### config.mk
export PLATFORM = ihp-sg13g2
export DESIGN_NAME = uart_prog_loader_flat
export DESIGN_NICKNAME = d
export VERILOG_FILES = /design/src/rtl/uart_prog_loader_pkg.sv /design/src/rtl/uart_prog_loader_if.sv /design/src/rtl/uart_prog_loader_rx.sv /design/src/rtl/uart_prog_loader.sv /design/src/flat_wrapper.sv
export SDC_FILE = /design/constraint.sdc
export NUM_CORES = 1
export LEC_CHECK = 0
export BUFFER_PORTS_ARGS = -buffer_cell sg13g2_buf_2
export CAP_MARGIN = 0
export CORE_UTILIZATION = 40
export DETAILED_ROUTE_END_ITERATION = 8
export PLACE_DENSITY = 0.64
export SLEW_MARGIN = 20
export SYNTH_ARGS = -nofsm -noshare
export SYNTH_HDL_FRONTEND = slang
export SYNTH_SLANG_ARGS = --single-unit
### constraint.sdc
create_clock -name clk -period 1.2 [get_ports clk]
set_clock_uncertainty 0.15 [all_clocks]
set_input_delay 0.24 -clock clk [delete_from_list [all_inputs] [get_ports clk]]
set_output_delay 0.24 -clock clk [all_outputs]
set_load 0.1 [all_outputs]
### src/rtl/uart_prog_loader_pkg.sv
// loader_pkg: shared state encodings and constants for the UART program loader.
// Rev 1.0
`default_nettype none

package loader_pkg;

  typedef enum logic [1:0] {
    IDLE  = 2'd0,
    START = 2'd1,
    DATA  = 2'd2,
    STOP  = 2'd3
  } rx_state_t;

  typedef enum logic [1:0] {
    L_HDR  = 2'd0,
    L_WORD = 2'd1,
    L_DONE = 2'd2
  } ld_state_t;

  localparam int HDR_ZERO_WORDS = 256;

endpackage

`default_nettype wire

### src/rtl/uart_prog_loader_if.sv
// uart_prog_loader_if: serial input and instruction-memory write port of the loader.
// Rev 1.0
`default_nettype none

interface uart_prog_loader_if #(
  parameter int ADDR_W = 8
);
  logic              rxd;
  logic [7:0]        rx_data;
  logic              rx_valid;
  logic              frame_err;
  logic              ld_we;
  logic [ADDR_W-1:0] ld_addr;
  logic [31:0]       ld_wdata;
  logic              loading;
  logic              done;

  modport master (
    input  rxd,
    output rx_data, rx_valid, frame_err, ld_we, ld_addr, ld_wdata, loading, done
  );

  modport slave (
    output rxd,
    input  rx_data, rx_valid, frame_err, ld_we, ld_addr, ld_wdata, loading, done
  );
endinterface

`default_nettype wire

### src/rtl/uart_prog_loader_rx.sv
// uart_rx_core: 8N1 UART receiver with a 2-flop input synchroniser.
// Rev 1.0
`default_nettype none

module uart_rx_core
  import loader_pkg::*;
#(
  parameter int CLKS_PER_BIT = 868
) (
  input  logic       clk,
  input  logic       reset,
  input  logic       rxd_i,
  output logic [7:0] rx_data_o,
  output logic       rx_valid_o,
  output logic       frame_err_o
);

  localparam int            CW   = $clog2(CLKS_PER_BIT);
  localparam logic [CW-1:0] HALF = CW'(CLKS_PER_BIT / 2);
  localparam logic [CW-1:0] LAST = CW'(CLKS_PER_BIT - 1);

  logic          sync1_q, sync2_q;
  rx_state_t     state_q;
  logic [CW-1:0] cnt_q;
  logic [2:0]    bit_q;
  logic [7:0]    shift_q;
  logic [7:0]    data_q;
  logic          valid_q;
  logic          ferr_q;

  always_ff @(posedge clk or negedge reset) begin
    if (!reset) begin
      sync1_q <= 1'b1;
      sync2_q <= 1'b1;
      state_q <= IDLE;
      cnt_q   <= '0;
      bit_q   <= '0;
      shift_q <= '0;
      data_q  <= '0;
      valid_q <= 1'b0;
      ferr_q  <= 1'b0;
    end else begin
      sync1_q <= rxd_i;
      sync2_q <= sync1_q;
      valid_q <= 1'b0;
      ferr_q  <= 1'b0;
      case (state_q)
        IDLE: begin
          if (!sync2_q) begin
            state_q <= START;
            cnt_q   <= '0;
          end
        end
        START: begin
          // Mid-start-bit recheck rejects short glitches without any pulse.
          if (cnt_q == HALF) begin
            cnt_q   <= '0;
            bit_q   <= '0;
            state_q <= sync2_q ? IDLE : DATA;
          end else begin
            cnt_q <= cnt_q + 1'b1;
          end
        end
        DATA: begin
          if (cnt_q == LAST) begin
            cnt_q   <= '0;
            shift_q <= {sync2_q, shift_q[7:1]};
            bit_q   <= bit_q + 3'd1;
            if (bit_q == 3'd7) state_q <= STOP;
          end else begin
            cnt_q <= cnt_q + 1'b1;
          end
        end
        STOP: begin
          if (cnt_q == LAST) begin
            cnt_q   <= '0;
            state_q <= IDLE;
            if (sync2_q) begin
              data_q  <= shift_q;
              valid_q <= 1'b1;
            end else begin
              ferr_q  <= 1'b1;
            end
          end else begin
            cnt_q <= cnt_q + 1'b1;
          end
        end
        default: state_q <= IDLE;
      endcase
    end
  end

  assign rx_data_o   = data_q;
  assign rx_valid_o  = valid_q;
  assign frame_err_o = ferr_q;

endmodule

`default_nettype wire

### src/rtl/uart_prog_loader.sv
// uart_prog_loader: UART boot loader writing little-endian words into instruction memory.
// Rev 1.0
`default_nettype none

module uart_prog_loader
  import loader_pkg::*;
#(
  parameter int CLKS_PER_BIT = 868,
  parameter int ADDR_W       = 8
) (
  input  logic                 clk,
  input  logic                 reset,
  uart_prog_loader_if.master   lb
);

  logic [7:0] rx_byte;
  logic       rx_valid;
  logic       frame_err;

  uart_rx_core #(
    .CLKS_PER_BIT (CLKS_PER_BIT)
  ) u_rx (
    .clk         (clk),
    .reset       (reset),
    .rxd_i       (lb.rxd),
    .rx_data_o   (rx_byte),
    .rx_valid_o  (rx_valid),
    .frame_err_o (frame_err)
  );

  ld_state_t         state_q;
  logic [8:0]        total_q;
  logic [8:0]        written_q;
  logic [1:0]        lane_q;
  logic [31:0]       word_q;
  logic              ld_we_q;
  logic [ADDR_W-1:0] ld_addr_q;
  logic [31:0]       ld_wdata_q;
  logic              loading_q;
  logic              done_q;

  always_ff @(posedge clk or negedge reset) begin
    if (!reset) begin
      state_q    <= L_HDR;
      total_q    <= '0;
      written_q  <= '0;
      lane_q     <= '0;
      word_q     <= '0;
      ld_we_q    <= 1'b0;
      ld_addr_q  <= '0;
      ld_wdata_q <= '0;
      loading_q  <= 1'b1;
      done_q     <= 1'b0;
    end else begin
      ld_we_q <= 1'b0;
      case (state_q)
        L_HDR: begin
          if (rx_valid) begin
            total_q   <= (rx_byte == 8'd0) ? 9'(HDR_ZERO_WORDS) : {1'b0, rx_byte};
            written_q <= '0;
            lane_q    <= '0;
            ld_addr_q <= '0;
            state_q   <= L_WORD;
          end
        end
        L_WORD: begin
          if (rx_valid) begin
            lane_q <= lane_q + 2'd1;
            word_q[{lane_q, 3'b000} +: 8] <= rx_byte;
            if (lane_q == 2'd3) begin
              ld_wdata_q <= {rx_byte, word_q[23:0]};
              ld_we_q    <= 1'b1;
            end
          end
          // Address wraps naturally at 2^ADDR_W; the word count is tracked separately.
          if (ld_we_q) begin
            ld_addr_q <= ld_addr_q + 1'b1;
            written_q <= written_q + 9'd1;
            if (written_q + 9'd1 == total_q) begin
              state_q   <= L_DONE;
              loading_q <= 1'b0;
              done_q    <= 1'b1;
            end
          end
        end
        L_DONE: ;
        default: state_q <= L_HDR;
      endcase
    end
  end

  assign lb.rx_data   = rx_byte;
  assign lb.rx_valid  = rx_valid;
  assign lb.frame_err = frame_err;
  assign lb.ld_we     = ld_we_q;
  assign lb.ld_addr   = ld_addr_q;
  assign lb.ld_wdata  = ld_wdata_q;
  assign lb.loading   = loading_q;
  assign lb.done      = done_q;

endmodule

`default_nettype wire
### src/flat_wrapper.sv
// flat-port wrapper written by rule: the top's interface ports become plain ports
module uart_prog_loader_flat import loader_pkg::*;
#(
  parameter int CLKS_PER_BIT = 868,
  parameter int ADDR_W       = 8
)
  (clk, reset, lb_rxd, lb_rx_data, lb_rx_valid, lb_frame_err, lb_ld_we, lb_ld_addr, lb_ld_wdata, lb_loading, lb_done);
  uart_prog_loader_if #(.ADDR_W(ADDR_W)) lb_i ();
  input  logic clk;
  input  logic reset;
  input wire logic [$bits(lb_i.rxd)-1:0] lb_rxd;
  output wire logic [$bits(lb_i.rx_data)-1:0] lb_rx_data;
  output wire logic [$bits(lb_i.rx_valid)-1:0] lb_rx_valid;
  output wire logic [$bits(lb_i.frame_err)-1:0] lb_frame_err;
  output wire logic [$bits(lb_i.ld_we)-1:0] lb_ld_we;
  output wire logic [$bits(lb_i.ld_addr)-1:0] lb_ld_addr;
  output wire logic [$bits(lb_i.ld_wdata)-1:0] lb_ld_wdata;
  output wire logic [$bits(lb_i.loading)-1:0] lb_loading;
  output wire logic [$bits(lb_i.done)-1:0] lb_done;
  assign lb_i.rxd = lb_rxd;
  assign lb_rx_data = lb_i.rx_data;
  assign lb_rx_valid = lb_i.rx_valid;
  assign lb_frame_err = lb_i.frame_err;
  assign lb_ld_we = lb_i.ld_we;
  assign lb_ld_addr = lb_i.ld_addr;
  assign lb_ld_wdata = lb_i.ld_wdata;
  assign lb_loading = lb_i.loading;
  assign lb_done = lb_i.done;
  uart_prog_loader #(.CLKS_PER_BIT(CLKS_PER_BIT), .ADDR_W(ADDR_W)) u_core (.clk(clk), .reset(reset), .lb(lb_i));
endmodule
==> impl_metrics.yaml <==
grt:
  antenna_found_initial: 0
  busiest_layer: "Metal2"
  grt_max_degree: 17
  grt_pass1_wl_mm: 28.7
  track_usage: 0.0671
  grt_pass1_vias: 4302
  metal2_usage: 0.179
  use_metal3: 0.0971
  grt.overflow.total: 0
  use_metal4: 0.00156
worst_hold_path:
  min_from: "u_core.u_rx.sync1_q$_DFF_PN1_"
  whs_path_depth: 0
  holdPathEnd: "u_core.u_rx.sync2_q$_DFF_PN1_"
  hold_class: "register to register"
timing:
  setup_viol: 32
  setup_ws_ns: -0.189
  fin_hold_ws_ns: 0.0433
  fmax_mhz: 720
  tightest_slew_ns: 0.244
  drv_fanout: 1
  fin_crit_sh: 1.16
  fin_crit_ns: 1.39
  final_hold_viol_count: 0
  rsz0062_at_grt: "true"
  slew_violations: 0
  max_slew_margin: 0.903
route:
  routedWlPerCell_um: 27.2
  ant_nets: 0
  first_iter_violations: 206
  drt_drc_violations_left: 0
  via_per_inst: 5.96
  drt-metal2-wl_mm: 10.8
  metal4_wirelength_um: 321
  wl_metal3_mm: 7.15
  wl_mm: 18.2
  route.vias.total: 3994
  dr.pass1.iters: 4
synthesis:
  ys_ff_latch: 124
  syn-num-nets: 455
  synth_ff_type: "dfrbpq_1"
  yosys-top-cells-count: "124 x dfrbpq_1, 79 x mux2_1, 29 x o21ai_1, 28 x nand2_1, 23 x nor2_1"
  synth.most_common_cell: "dfrbpq_1"
  syn_area_mm2: 0.00994
  yosys.area.top_type_share: 0.611
  netlist_top_cells_area: "dfrbpq_1 61%, mux2_1 14%, o21ai_1 2.6%, nand2_1 2.0%, nor2_1 1.7%"
  synth_area_per_cell_um2: 22.0
  yosysTopAreaCell: "dfrbpq_1"
  synthCells: 452
  synth_cell_type_count: 35
  yosys_warnings: 1
  ys_seq_area_frac: 0.611
layout:
  fillers: 1191
  drive_above_1_share: 0.324
  syn_to_final_growth_pct: 38.1
  antennaDiodeCount: 0
  final_nets: 667
  final_cell_area_mm2: 0.0137
critical_path:
  rr_worst_depth: 7
  worstSetupStartpointType: "register"
  timing.reg2reg.setup_slack_ns: -0.19
  critical_path.max_fanout: 4
  endpoint_kind: "register"
  cp.arrival_ns: 1.48
  path_class: "register to register"
  rr_startpoint: "u_core.written_q[0]$_DFFE_PN0P_"
  cp.required_ns: 1.29
  r2r_end: "u_core.lb.done$_DFFE_PN0P_"
outcome:
  status: "complete, but fails checks"
  violations: "max-fanout violations, negative setup slack"
clock_tree:
  htreeDepth: 5
  clk_pin_slew_ns: 0.02
  cts_made_buffers: 49
  clk_latency_ns: 0.36
  cts_sinks: 124
  tritoncts: "done"
  cts.path.max_buffers: 3
  clock-root-buffer: "buf_8"
placed_design:
  dp_hpwl_mm: 12.7
  gp_congestion: 0.495
  dp_slack_ns: -0.185
  placed_area_mm2: 0.0112
  io_buffers: 55
die:
  n_tap_cell: 0
  num_rows: 41
  initial_utilization: 0.409
  die_w_um: 193
  pin_count: 56
  die_h_um: 193
  dieArea_mm2: 0.0371
  core_area_mm2: 0.0243
job:
  maxCapViolations: 0
power_and_ir_drop:
  ir_worst_vdd_uv: 11200
  p_leak_nw: 800
  p_per_area_mw_per_mm2: 860
  total_power_w: 0.0118
cell type report:
cell class | instances | area, um^2 | area share
sequential | 124 | 6110 | 0.445
multi-input combinational | 280 | 3560 | 0.259
timing repair buffer | 195 | 2430 | 0.177
clock buffer | 53 | 1530 | 0.112
inverter | 14 | 79.8 | 0.00581
clock inverter | 4 | 21.8 | 0.00159
power breakdown:
part,internal [W],switching (W)
Combinational,0.000271,0.000252
Clock,0.00399,0.00153
Sequential,0.00571,0.0000509
Total,0.00997,0.00184
placed cells by master (no fill, tap or decap), types with 4 or more instances in the layout:
master / instances
nor3_1: 4
dfrbpq_2: 18
and3_1: 6
dfrbpq_1: 106
mux2_1: 79
buf_2: 39
nor2_2: 13
buf_8: 63
a21oi_1: 8
inv_1: 16
nor2_1: 11
nor2b_1: 6
o21ai_1: 29
buf_4: 35
xnor2_1: 11
nand2_1: 23
nor3_2: 6
nand4_1: 8
buf_16: 21
nand2_2: 5
a21oi_2: 4
nand3_1: 17
buf_1: 89
nand2b_1: 9
xor2_1: 8
through the flow:
step	util	TNS (ns)	instances
finish	0.565	-2.84	670
global route	0.565	-5.63	670
CTS	0.540	-1.79	661
detailed placement	0.460	-2.60	592
global placement	0.459	-1.55	590
floorplan	-	-5.24	452
repair_timing:
action | 4_1_cts | 5_1_grt
setup buffers | 11 | 15
gates resized for setup | 50 | 93
pin swaps | 24 | 24
endpoints found under the hold margin | 1 | 0
hold buffers | 1 | 0
setup endpoints to repair | 54 | 142
metal layers:
metal / vias up / share of wire
Metal1: 2102 / -
Metal5: - / 0
Metal2: 1840 / 0.59
Metal3: 52 / 0.39
Metal4: 0 / 0.018
worst max-delay path by stage:
stage               depth (start not counted)                          endpoint                            start  slack, ns
finish                                      7        u_core.lb.done$_DFFE_PN0P_  u_core.written_q[0]$_DFFE_PN0P_      -0.19
global route                                8     u_core.state_q[0]$_DFFE_PN0P_  u_core.written_q[0]$_DFFE_PN0P_      -0.26
CTS                                         7        u_core.lb.done$_DFFE_PN0P_  u_core.written_q[2]$_DFFE_PN0P_      -0.16
detailed placement                          7     u_core.state_q[1]$_DFFE_PN0P_  u_core.written_q[2]$_DFFE_PN0P_      -0.18
global placement                            7     u_core.state_q[1]$_DFFE_PN0P_  u_core.written_q[0]$_DFFE_PN0P_      -0.10
floorplan                                   6  u_core.lb.ld_addr[7]$_DFFE_PN0P_        u_core.lb.ld_we$_DFF_PN0_      -0.11
sequential cells by signal (all words and copies together) (netlist names):
signal and cells:
u_core.lb.ld_wdata 32, u_core.word_q 24, u_core.u_rx.cnt_q 10, u_core.total_q 9
u_core.written_q 9, u_core.lb.ld_addr 8, u_core.u_rx.rx_data_o 8, u_core.u_rx.shift_q 8
u_core.u_rx.bit_q 3, u_core.lane_q 2, u_core.state_q 2, u_core.u_rx.state_q 2
u_core.lb.done 1, u_core.lb.ld_we 1, u_core.lb.loading 1, u_core.u_rx.frame_err_o 1
u_core.u_rx.rx_valid_o 1, u_core.u_rx.sync1_q 1, u_core.u_rx.sync2_q 1
logic make-up after synthesis:
kind of cell,after synthesis,share of synthesized area
AOI/OAI and AO/OA,48,0.0462
and+or+nand+nor,134,0.126
xor gates and xnor gates,19,0.0277
muxes,79,0.144
buffers and inverters,48,0.0456
DFF,124,0.611
critical path, cell delays in order (launching register included):
cell and delay, ns:
dfrbpq_2 0.19, buf_2 0.10, and3_1 0.15, xnor2_1 0.12, a21oi_2 0.09, nor4_2 0.17
nand4_1 0.23, nand2b_1 0.07
Power figures use the tool's default switching activity.
